`config.mk`:
```
export PLATFORM = asap7
export DESIGN_NAME = pipe_stage_reg
export DESIGN_NICKNAME = d
export VERILOG_FILES = /design/src/rtl/pipe_stage_reg.sv
export SDC_FILE = /design/constraint.sdc
export NUM_CORES = 1
export LEC_CHECK = 0
export ABC_AREA = 1
export BUFFER_PORTS_ARGS = -buffer_cell BUFx2_ASAP7_75t_R
export CELL_PAD_IN_SITES_DETAIL_PLACEMENT = 0
export CELL_PAD_IN_SITES_GLOBAL_PLACEMENT = 1
export CORE_UTILIZATION = 45
export CORNER = TC
export DETAILED_ROUTE_END_ITERATION = 8
export MAX_ROUTING_LAYER = M5
export PLACE_DENSITY_LB_ADDON = 0.1
export SLEW_MARGIN = 20
export SYNTH_ARGS = -nofsm -noshare
export SYNTH_HDL_FRONTEND = slang
export SYNTH_SLANG_ARGS = --single-unit
```
`constraint.sdc`:
```
# times in ps, capacitances in fF
create_clock -name clk -period 294 [get_ports clk]
set_input_delay 58.8 -clock clk [delete_from_list [all_inputs] [get_ports clk]]
set_output_delay 58.8 -clock clk [all_outputs]
set_load 5 [all_outputs]
```
`src/rtl/pipe_stage_reg.sv`:
```
// Elastic pipeline register with a 2-entry skid buffer, valid/ready handshake and flush.
// Define PIPE_STAGE_DATA_RESET_EN to reset/flush-clear the ctrl/data storage registers.
module pipe_stage_reg #(
  parameter int unsigned CW = 8,
  parameter int unsigned DW = 101
) (
  input  logic          clk,
  input  logic          rst_n,
  input  logic          flush,
  input  logic          in_valid,
  output logic          in_ready,
  input  logic [CW-1:0] in_ctrl,
  input  logic [DW-1:0] in_data,
  output logic          out_valid,
  input  logic          out_ready,
  output logic [CW-1:0] out_ctrl,
  output logic [DW-1:0] out_data,
  output logic [1:0]    occupancy
);

  // Encoding doubles as the occupancy count.
  typedef enum logic [1:0] {
    StEmpty = 2'd0,
    StOne   = 2'd1,
    StFull  = 2'd2
  } state_e;

  state_e        state_q, state_d;
  logic [CW-1:0] main_ctrl_q, main_ctrl_d, skid_ctrl_q, skid_ctrl_d;
  logic [DW-1:0] main_data_q, main_data_d, skid_data_q, skid_data_d;
  logic          in_xfer, out_xfer;

  // Decoded from state only, so out_ready never reaches in_ready combinationally.
  assign in_ready  = (state_q != StFull);
  assign out_valid = (state_q != StEmpty);
  assign occupancy = state_q;
  assign out_ctrl  = out_valid ? main_ctrl_q : '0;
  assign out_data  = main_data_q;

  assign in_xfer  = in_valid & in_ready;
  assign out_xfer = out_valid & out_ready;

  always_comb begin
    state_d     = state_q;
    main_ctrl_d = main_ctrl_q;
    main_data_d = main_data_q;
    skid_ctrl_d = skid_ctrl_q;
    skid_data_d = skid_data_q;
    if (flush) begin
      state_d = StEmpty;
`ifdef PIPE_STAGE_DATA_RESET_EN
      main_ctrl_d = '0;
      main_data_d = '0;
      skid_ctrl_d = '0;
      skid_data_d = '0;
`endif
    end else begin
      unique case (state_q)
        StEmpty: begin
          if (in_xfer) begin
            state_d     = StOne;
            main_ctrl_d = in_ctrl;
            main_data_d = in_data;
          end
        end
        StOne: begin
          if (in_xfer && out_xfer) begin
            main_ctrl_d = in_ctrl;
            main_data_d = in_data;
          end else if (in_xfer) begin
            state_d     = StFull;
            skid_ctrl_d = in_ctrl;
            skid_data_d = in_data;
          end else if (out_xfer) begin
            state_d = StEmpty;
          end
        end
        StFull: begin
          if (out_xfer) begin
            state_d     = StOne;
            main_ctrl_d = skid_ctrl_q;
            main_data_d = skid_data_q;
          end
        end
        default: state_d = StEmpty;
      endcase
    end
  end

  always_ff @(posedge clk or negedge rst_n) begin
    if (!rst_n) begin
      state_q <= StEmpty;
    end else begin
      state_q <= state_d;
    end
  end

`ifdef PIPE_STAGE_DATA_RESET_EN
  always_ff @(posedge clk or negedge rst_n) begin
    if (!rst_n) begin
      main_ctrl_q <= '0;
      main_data_q <= '0;
      skid_ctrl_q <= '0;
      skid_data_q <= '0;
    end else begin
      main_ctrl_q <= main_ctrl_d;
      main_data_q <= main_data_d;
      skid_ctrl_q <= skid_ctrl_d;
      skid_data_q <= skid_data_d;
    end
  end
`else
  always_ff @(posedge clk) begin
    main_ctrl_q <= main_ctrl_d;
    main_data_q <= main_data_d;
    skid_ctrl_q <= skid_ctrl_d;
    skid_data_q <= skid_data_d;
  end
`endif

endmodule

```
==> results of run 1 <==
==> what timing repair did <==
item / CTS / global route
pin swaps: 6 / 128
hold buffers: 224 / 0
endpoints found under the setup margin: 137 / 218
gates cloned: 7 / 62
setup buffers: 11 / 56
resized for setup: 85 / 441
endpoints found under the hold margin: 113 / 0
==> how the worst min path moves through the flow <==
stage	from	to	slack (ps)	cells after the start
finish	rst_n	occupancy[0]$_DFFE_PN0P_	11	5
CTS	rst_n	occupancy[0]$_DFFE_PN0P_	5	5
detailed placement	rst_n	occupancy[0]$_DFFE_PN0P_	52	1
global route	rst_n	occupancy[0]$_DFFE_PN0P_	7	5
floorplan	rst_n	occupancy[0]$_DFFE_PN0P_	38	0
global placement	rst_n	occupancy[0]$_DFFE_PN0P_	52	1
==> synth_stat cells, types with 5 or more instances <==
cell,n,share of area
AOI21x1,5,0.0034
NAND2x1,226,0.11
BUFx3,36,0.018
AND2x2,117,0.059
NOR2x1,221,0.11
INVx1,113,0.029
BUFx6f,6,0.0051
BUFx2,47,0.020
DFFHQNx1,218,0.37
OAI21x1,223,0.15
NAND3x1,109,0.10
==> per-stage QoR <==
stage / hold WS [ps] / utilization / setup WS, ps / cell area [um^2]
after floorplan: 37.64 / - / 22.20 / 172.1
after global placement: 52.02 / 0.5091 / -7.387 / 192.9
after detailed placement: 52.01 / 0.5091 / -11.81 / 192.9
after CTS: 5.397 / 0.5830 / -47.28 / 220.9
after global routing: 6.917 / 0.6902 / -49.80 / 261.6
final: 10.68 / 0.6902 / -43.29 / 261.6
==> worst reg2reg max path, stage delays in order (launching register included) <==
cell and delay, ps:
DFFASRHQNx1 74, BUFx6f 27, BUFx6f 17, AOI21x1 17, BUFx3 24, OR3x2 42, BUFx6f 27, BUFx12f 23
BUFx6f 23, BUFx12f 18, AND2x4 19, NOR2x1 9
==> cell type report <==
type,instances,area [um^2]
clock buffer,50,6.867
fill,1923,117.4
inverter,117,5.395
multi-input combinational,905,108.7
sequential,220,64.33
tap,144,4.199
tie,2,0.08748
timing repair buffer,642,71.59
timing repair inverter,3,0.3937
==> cells by family (layout without fill, tap and decap cells) <==
| kind of cell | Yosys count | in the layout | share of synthesized area |
|---|---|---|---|
| AOI/OAI and AO/OA | 228 | 228 | 0.1546 |
| and+or+nand+nor | 676 | 676 | 0.3903 |
| buffers and inverters | 213 | 812 | 0.08001 |
| other | 1 | 2 | 0.0002543 |
| xor gates and xnor gates | 1 | 1 | 0.0009323 |
| DFF | 220 | 220 | 0.3739 |
==> routing by layer <==
layer	vias to the layer above	GRT usage	share of wire
M7	-	-	0
M6	0	-	0
M1	5268	-	-
M5	0	0.02665	0.037
M4	165	0.02477	0.075
M3	563	0.1922	0.49
M2	7103	0.2272	0.40
==> power by group <==
group | internal (mW) | leakage, nW | total (mW) | switching [mW]
Clock | 0.420 | 8.82 | 0.747 | 0.327
Combinational | 1.20 | 196 | 2.55 | 1.35
Sequential | 1.61 | 50.0 | 1.84 | 0.231
Total | 3.23 | 254 | 5.14 | 1.91
==> state kept, by name (all words and copies together), names as in the netlist <==
name,flops
main_ctrl_q,8
skid_ctrl_q,8
out_data,101
occupancy,2
skid_data_q,101
==> metrics, run 1 <==
outcome complete, but fails checks; failing checks setup timing; CTS Sinks 220; DR DRC count 0; slowest stage delay, CP around 74 ps; crit-path max FO 6; Critical Path Source occupancy[0]$_DFFE_PN0P_; Vias between 10000 and 15000; vias per inst 6.289; Routed M3 length approximately 2.1 mm; RSZ-0062 raised after global routing yes; post-synthesis cell type count 22; slowest CP cell DFFASRHQNx1; min-delay worst type in2async; CP Launch Type flip-flop; Async SR Flop Fraction 0.009091; WP buf/inv 7; Iter 0 DRT Violations ~190; row cnt 72; CORE AREA between 300 and 400 um^2; total gr overflow 0; # setup viols final 231; die extent in x between 20 and 25 um; WL per Instance around 2.1 um; vias in the first global route between 10000 and 15000; most frequent cells in the layout BUFx2, NAND2x1, OAI21x1; count of final hold-check violations 0; synth warn 1; Area growth syn-to-layout 52.05%; R2R Path End skid_ctrl_q[3]$_DFFE_PP_; worst reg2reg startpoint occupancy[0]$_DFFE_PN0P_; Avg Cell Area, Syn 0.1285 um^2; clock root buffer BUFx4; PD cells 19640 nW/um^2; io pins between 200 and 250; Top FF cell, synth DFFHQNx1; Finished Layout Cells roughly 2100; buffer depth of the longest clock path 3; Final TNS setup -5205 ps; share of layout cells above drive strength 1 0.4662; die area 464.5 um^2; worst skew pair latency 102 ps; RD Place Congestion around 0.58; Leak Pwr approximately 250 nW; Clock Skew 7.940 ps; I/O Buffers ~230; nature of the critical path endpoint flip-flop; Reg2Reg Setup Slack -43 ps; ant diodes 0; Max Cap Violations 0; DP Wirelength 2.467 mm; Levels on crit path 11; first-pass GRT wire length 5.805 mm; WP data arrival 422 ps; synthesized instance count approximately 1300; Worst R2R Path Depth 11; Clock transition at path regs roughly 16 ps; ANT nets after route 0; Placed Cells 1677; critical path required time around 380 ps; Setup crit end skid_ctrl_q[3]$_DFFE_PP_; Final nets just over 2000; CTS tree done; sequential share of the synthesized area 0.3739; Crit Path Class reg2reg; commonest non-fill, non-tap cell in the layout BUFx2; DR pass1 iterations 3; Detailed Route WL roughly 4.3 mm; Synth Register Bits 220; WL M2 1.743 mm; M4 Wirelength about 320 um; CP Cell Sequence BUFx6f -> BUFx6f -> AOI21x1 -> BUFx3 -> OR3x2 -> BUFx6f -> BUFx12f -> BUFx6f -> BUFx12f -> AND2x4 -> NOR2x1; Max IR drop VDD about 5.6 mV; Die Span Y around 22 um; cts bufs inserted 28; family with the most delay on the worst path buffers and inverters; Achievable Freq 2965 MHz; Final WS setup -43.29 ps; pin count of the biggest net entering global routing 41; Worst slew margin 0.7645; Tcrit/Tclk final 1.147; CP dominant cell by count BUFx6f; Synth Cell Area 172.0 um^2; Worst Max-Slew Pin Slew between 70 and 80 ps; htree depth 1; Power Total ~5 mW; GRT Total Usage 0.1257; Initial Utilization 0.4539; Slew Viols, Final 0; Final min period 337.3 ps
No activity file was read; power rests on OpenSTA's default activity.
==> run 2: changes to the inputs <==
--- a/config.mk
+++ b/config.mk
@@ -9,11 +9,11 @@
 export BUFFER_PORTS_ARGS = -buffer_cell BUFx2_ASAP7_75t_R
 export CELL_PAD_IN_SITES_DETAIL_PLACEMENT = 0
 export CELL_PAD_IN_SITES_GLOBAL_PLACEMENT = 1
-export CORE_UTILIZATION = 45
+export CORE_UTILIZATION = 41
 export CORNER = TC
 export DETAILED_ROUTE_END_ITERATION = 8
 export MAX_ROUTING_LAYER = M5
-export PLACE_DENSITY_LB_ADDON = 0.1
+export PLACE_DENSITY = 0.85
 export SLEW_MARGIN = 20
 export SYNTH_ARGS = -nofsm -noshare
 export SYNTH_HDL_FRONTEND = slang
==> metrics, run 2 (synthesis gave the netlist of run 1 again) <==
outcome complete, but fails checks (unchanged); failing checks setup timing (unchanged); commonest non-fill, non-tap cell in the layout BUFx2 (unchanged); most frequent cells in the layout BUFx2, OAI21x1, NAND2x1 (was BUFx2, NAND2x1, OAI21x1); total gr overflow 0 (unchanged); buffer depth of the longest clock path 3 (unchanged); crit-path max FO 5 (was 6); Crit Path Class reg2out (was reg2reg); share of layout cells above drive strength 1 0.4484 (was 0.4662); vias per inst 6.265 (was 6.289); # setup viols final 188 (was 231); DP Wirelength 2.475 mm (was 2.467 mm); RD Place Congestion 0.6437 (was 0.5801); I/O Buffers 226 (unchanged); Min Hold Slack 11.97 ps (was 10.68 ps); Achievable Freq 2994 MHz (was 2965 MHz); cts bufs inserted 28 (unchanged); nature of the critical path endpoint primary output (was flip-flop); Clock transition at path regs 16 ps (about the same); Leak Pwr 238.1 nW (was 254.4 nW); Worst R2R Path Depth 13 (was 11); pin count of the biggest net entering global routing 39 (was 41); WP data arrival 275 ps (was 422 ps); CTS Sinks 220 (unchanged); grt M3 use 0.1728 (was 0.1922); clock root buffer BUFx4 (unchanged); vias in the first global route 11734 (was 11749); Final nets 2019 (was 2033); first-pass GRT wire length 5.735 mm (was 5.805 mm); die extent in x 22.48 um (was 21.55 um); GR Util M2 0.1941 (was 0.2272); M4 usage 0.02435 (was 0.02477); Initial Utilization 0.4162 (was 0.4539); worst reg2reg startpoint occupancy[1]$_DFFE_PN0P_ (was occupancy[0]$_DFFE_PN0P_); Reg2Reg Setup Slack -19 ps (was -43 ps); PD cells 19960 nW/um^2 (was 19640 nW/um^2); most crowded layer after global routing M2 (unchanged); RSZ-0062 raised after global routing yes (unchanged); Reg area 64.33 um^2 (unchanged); DR pass1 iterations 4 (was 3); Vias 13013 (was 13099); Fillers 1935 (was 1923); htree depth 1 (unchanged); Final min period 334.0 ps (was 337.3 ps); die area 505.5 um^2 (was 464.5 um^2); Worst Max-Slew Pin Slew 68.40 ps (was 75.37 ps); R2R Path End out_data[11]$_DFFE_PP_ (was skid_ctrl_q[3]$_DFFE_PP_); CORE AREA 413.3 um^2 (was 379.0 um^2); Setup crit end out_ctrl[4] (was skid_ctrl_q[3]$_DFFE_PP_); CTS tree done (unchanged); area of the multi-input gates 102.0 um^2 (was 108.7 um^2); Area growth syn-to-layout 45.83% (was 52.05%); ANT nets after route 0 (unchanged); row cnt 75 (was 72); Final TNS setup -1619 ps (was -5205 ps); Detailed Route WL 4.196 mm (was 4.337 mm); Worst slew margin 0.7862 (was 0.7645); Die Span Y 22.48 um (was 21.55 um); WL per Instance 2.020 um (was 2.082 um); count of final hold-check violations 0 (unchanged); Iter 0 DRT Violations 110 (was 192); Clock Skew 7.205 ps (was 7.940 ps); Critical Path Source occupancy[1]$_DFFE_PN0P_ (was occupancy[0]$_DFFE_PN0P_); worst skew pair latency 101 ps (was 102 ps); GRT Total Usage 0.1105 (was 0.1257); Max IR drop VDD 7.626 mV (was 5.628 mV); Max Cap Violations 0 (unchanged); min-delay worst type in2async (unchanged); io pins 227 (unchanged); DR DRC count 0 (unchanged); ant diodes 0 (unchanged); Final WS setup -40.04 ps (was -43.29 ps); Slew Viols, Final 0 (unchanged); Tcrit/Tclk final 1.136 (was 1.147); critical path required time 235 ps (was 378 ps); CP Launch Type flip-flop (unchanged)
==> run 2: changes by cell type in the layout (fill, tap and decap cells not counted), moves of 5 or more <==
cell	change
AND2x2	+37
NOR2x2	+8
NOR2x1	-8
BUFx10	+5
BUFx6f	-16
NAND3x2	-40
BUFx3	+19
NAND3x1	+40
BUFx4f	+7
BUFx12f	-17
BUFx2	-9
AND2x4	-37
==> run 2: how the worst min path moves through the flow <==
stage	from	to	slack (ps)	cells past startpoint
finish	rst_n	occupancy[1]$_DFFE_PN0P_	12	5
global route	in_ctrl[4]	skid_ctrl_q[4]$_DFFE_PP_	5	5
CTS	rst_n	occupancy[0]$_DFFE_PN0P_	4	5
detailed placement	rst_n	occupancy[1]$_DFFE_PN0P_	53	1
global placement	rst_n	occupancy[1]$_DFFE_PN0P_	53	1
floorplan	rst_n	occupancy[0]$_DFFE_PN0P_	38	0
==> run 2: final cells by class <==
type,instances,share of cell area
clock buffers,48,0.02964
well taps,150,0.01744
clock inverters,4,0.001162
inverters,117,0.02179
repair buffers,628,0.2648
multi-input cells,905,0.4066
flip-flops and latches,220,0.2564
tie cells,2,0.0003487
repair inverters,3,0.001802
==> run 2: per-layer routing <==
layer / vias up / wire [um]
M1: 5279 / -
M2: 6998 / 1643
M3: 569 / 2107
M4: 167 / 297
M5: 0 / 148
M6: 0 / 0
M7: - / 0
==> run 2: metrics by stage <==
stage / util / power, mW / instance area (um^2) / worst slack [ps] / cells
after floorplan: - / 3.312 / 172.1 / 22.20 / 1340
after global placement: 0.4663 / 3.679 / 192.7 / -3.432 / 1681
after detailed placement: 0.4663 / 3.701 / 192.7 / -8.072 / 1681
after CTS: 0.5353 / 4.614 / 221.3 / -38.97 / 1970
after global routing: 0.6069 / 5.172 / 250.9 / -53.05 / 2077
final: 0.6069 / 5.008 / 250.9 / -40.04 / 2077
==> run 2: timing repair <==
item | in CTS | in global routing
gates cloned | 1 | 56
setup buffers | 14 | 52
endpoints found under the hold margin | 113 | 0
gates resized for setup | 80 | 329
endpoints found under the setup margin | 109 | 221
hold buffers | 223 | 0
pin swaps | 2 | 88
==> run 2: worst max-delay path: stages (launching register included) <==
cell and delay, ps:
DFFASRHQNx1 64, BUFx3 28, NAND2x2 17, BUFx6f 24, AND2x4 20, BUFx6f 18
==> run 2: where the power goes <==
part           internal, mW  switching [mW]  total, mW
clock network         0.475           0.342      0.816
registers              1.61           0.218       1.83
logic                  1.07            1.29       2.36
==> run 3: changes to the inputs <==
--- a/config.mk
+++ b/config.mk
@@ -12,7 +12,6 @@
 export CORE_UTILIZATION = 41
 export CORNER = TC
 export DETAILED_ROUTE_END_ITERATION = 8
-export MAX_ROUTING_LAYER = M5
 export PLACE_DENSITY = 0.85
 export SLEW_MARGIN = 20
 export SYNTH_ARGS = -nofsm -noshare
==> metrics, run 3 (synthesis gave the netlist of run 1 again) <==
vias in the first global route 11585 (was 11734); cts bufs inserted 27 (was 28); WL per Instance 2.117 um (was 2.020 um); Final nets 2020 (was 2019); DP Worst Slack -2.761 ps (was -8.072 ps); Max IR drop VDD 6.729 mV (was 7.626 mV); RD Place Congestion 0.5414 (was 0.6437); Detailed Route WL 4.380 mm (was 4.196 mm); Initial Utilization 0.4162 (unchanged); Highest Signal Layer M5 (unchanged); vias per inst 6.325 (was 6.265); critical path required time 384 ps (was 235 ps); DP Wirelength 2.446 mm (was 2.475 mm); CTS Sinks 220 (unchanged); failing checks setup timing (unchanged); buffer depth of the longest clock path 3 (unchanged); worst skew pair latency 101 ps (about the same); Final min period 324.3 ps (was 334.0 ps); Finished Layout Cells 2069 (was 2077); row cnt 75 (unchanged); Slew Viols, Final 0 (unchanged); htree depth 1 (unchanged); RSZ-0062 raised after global routing yes (unchanged); total gr overflow 0 (unchanged); Die Span Y 22.48 um (unchanged); Crit Path Class reg2reg (was reg2out); Min Hold Slack 5.765 ps (was 11.97 ps); die area 505.5 um^2 (unchanged); WL M2 1.667 mm (was 1.643 mm); slowest stage delay, CP 66 ps (was 64 ps); die extent in x 22.48 um (unchanged); clock root buffer BUFx4 (unchanged); Tcrit/Tclk final 1.103 (was 1.136); CP Launch Type flip-flop (unchanged); slowest CP cell DFFASRHQNx1 (unchanged); outcome complete, but fails checks (unchanged); nature of the critical path endpoint flip-flop (was primary output); Achievable Freq 3083 MHz (was 2994 MHz); CP Cell Sequence BUFx3 -> INVx4 -> BUFx6f -> BUFx6f -> AOI21x1 -> AOI21x1 -> INVx6 -> BUFx12f -> BUFx6f -> BUFx12f -> NAND3x1 -> NAND2x1 (was BUFx3 -> NAND2x2 -> BUFx6f -> AND2x4 -> BUFx6f); count of final hold-check violations 0 (unchanged); crit-path max FO 8 (was 5); Final WS setup -30.34 ps (was -40.04 ps); Leak Pwr 248.4 nW (was 238.1 nW); Worst slew margin 0.6957 (was 0.7862); Placed Cells 1678 (was 1681); Clock Skew 7.602 ps (was 7.205 ps); Area growth syn-to-layout 50.05% (was 45.83%); first-pass GRT wire length 5.616 mm (was 5.735 mm); commonest non-fill, non-tap cell in the layout BUFx2 (unchanged); Iter 0 DRT Violations 157 (was 110); Routed M3 length 2.183 mm (was 2.107 mm); CORE AREA 413.3 um^2 (unchanged); DR pass1 iterations 4 (unchanged); Worst Max-Slew Pin Slew 97.38 ps (was 68.40 ps); Max Cap Violations 0 (unchanged); M4 Wirelength 361 um (was 297 um); # setup viols final 215 (was 188); PD cells 19400 nW/um^2 (was 19960 nW/um^2); DR DRC count 0 (unchanged); min-delay worst type in2reg (was in2async); pin count of the biggest net entering global routing 36 (was 39); GRT Total Usage 0.08380 (was 0.1105); WP data arrival 415 ps (was 275 ps); most frequent cells in the layout BUFx2, NAND2x1, OAI21x1 (was BUFx2, OAI21x1, NAND2x1); Clock transition at path regs 16 ps (about the same); I/O Buffers 226 (unchanged); io pins 227 (unchanged); Vias 13086 (was 13013); CP dominant cell by count BUFx6f (unchanged); ant diodes 0 (unchanged); CTS tree done (unchanged); share of layout cells above drive strength 1 0.4591 (was 0.4484); ANT nets after route 0 (unchanged)
run 3: changes by cell type in the layout (fill, tap and decap cells not counted), sizes merged:
cell / previous run / this run
NAND2: 227 / 228
BUF: 676 / 672
INV: 124 / 119
run 3: worst paths after layout:
check / startpoint / endpoint / slack, ps / cells past startpoint
min in group asynchronous: rst_n / occupancy[1]$_DFFE_PN0P_ / 12 / 5
max in group asynchronous: rst_n / occupancy[0]$_DFFE_PN0P_ / 264 / 5
setup reg to reg: occupancy[1]$_DFFE_PN0P_ / out_data[17]$_DFFE_PP_ / -30 / 12
hold reg to reg: main_ctrl_q[6]$_DFFE_PP_ / main_ctrl_q[6]$_DFFE_PP_ / 60 / 3
hold / removal: in_data[21] / skid_data_q[21]$_DFFE_PP_ / 6 / 4
setup / recovery: occupancy[1]$_DFFE_PN0P_ / out_data[17]$_DFFE_PP_ / -30 / 12
run 3: per-stage QoR:
step	TNS, ps	util	power (mW)	area, um^2
detailed placement	-38.02	0.4650	3.695	192.2
CTS	-303.3	0.5270	4.448	217.8
finish	-2853	0.6245	5.008	258.1
global route	-4814	0.6245	5.174	258.1
floorplan	0	-	3.312	172.1
global placement	0	0.4650	3.673	192.2
run 3: routing by layer:
metal,up-vias,track usage
M5,0,0.02640
M6,0,0
M2,7014,0.1894
M4,174,0.02481
M3,667,0.1680
M7,-,0
M1,5231,-
run 3: layout make-up:
cell class                 count  area (um^2)
timing repair buffer         630        69.58
fill                        1929        155.2
clock buffer                  42        5.817
tap                          150        4.374
multi-input combinational    906        108.1
timing repair inverter         2       0.3791
tie                            2      0.08748
sequential                   220        64.33
inverter                     117        5.453
run 3: what timing repair did:
action	CTS	global route
hold endpoints to repair	113	9
gates cloned	2	70
pin swaps	10	78
hold buffers	213	9
setup buffers	18	42
resized for setup	68	439
setup endpoints to repair	14	219
run 3: where the power goes:
part	switching, mW	internal (mW)
Clock	0.316	0.357
Sequential	0.226	1.61
Combinational	1.36	1.14
run 3: critical path: cells and delay by family, from the launching register on:
family | cells | cell delay (ps)
simple gates | 2 | 29
buf+inv | 8 | 163
flops | 1 | 66
compound gates | 2 | 46
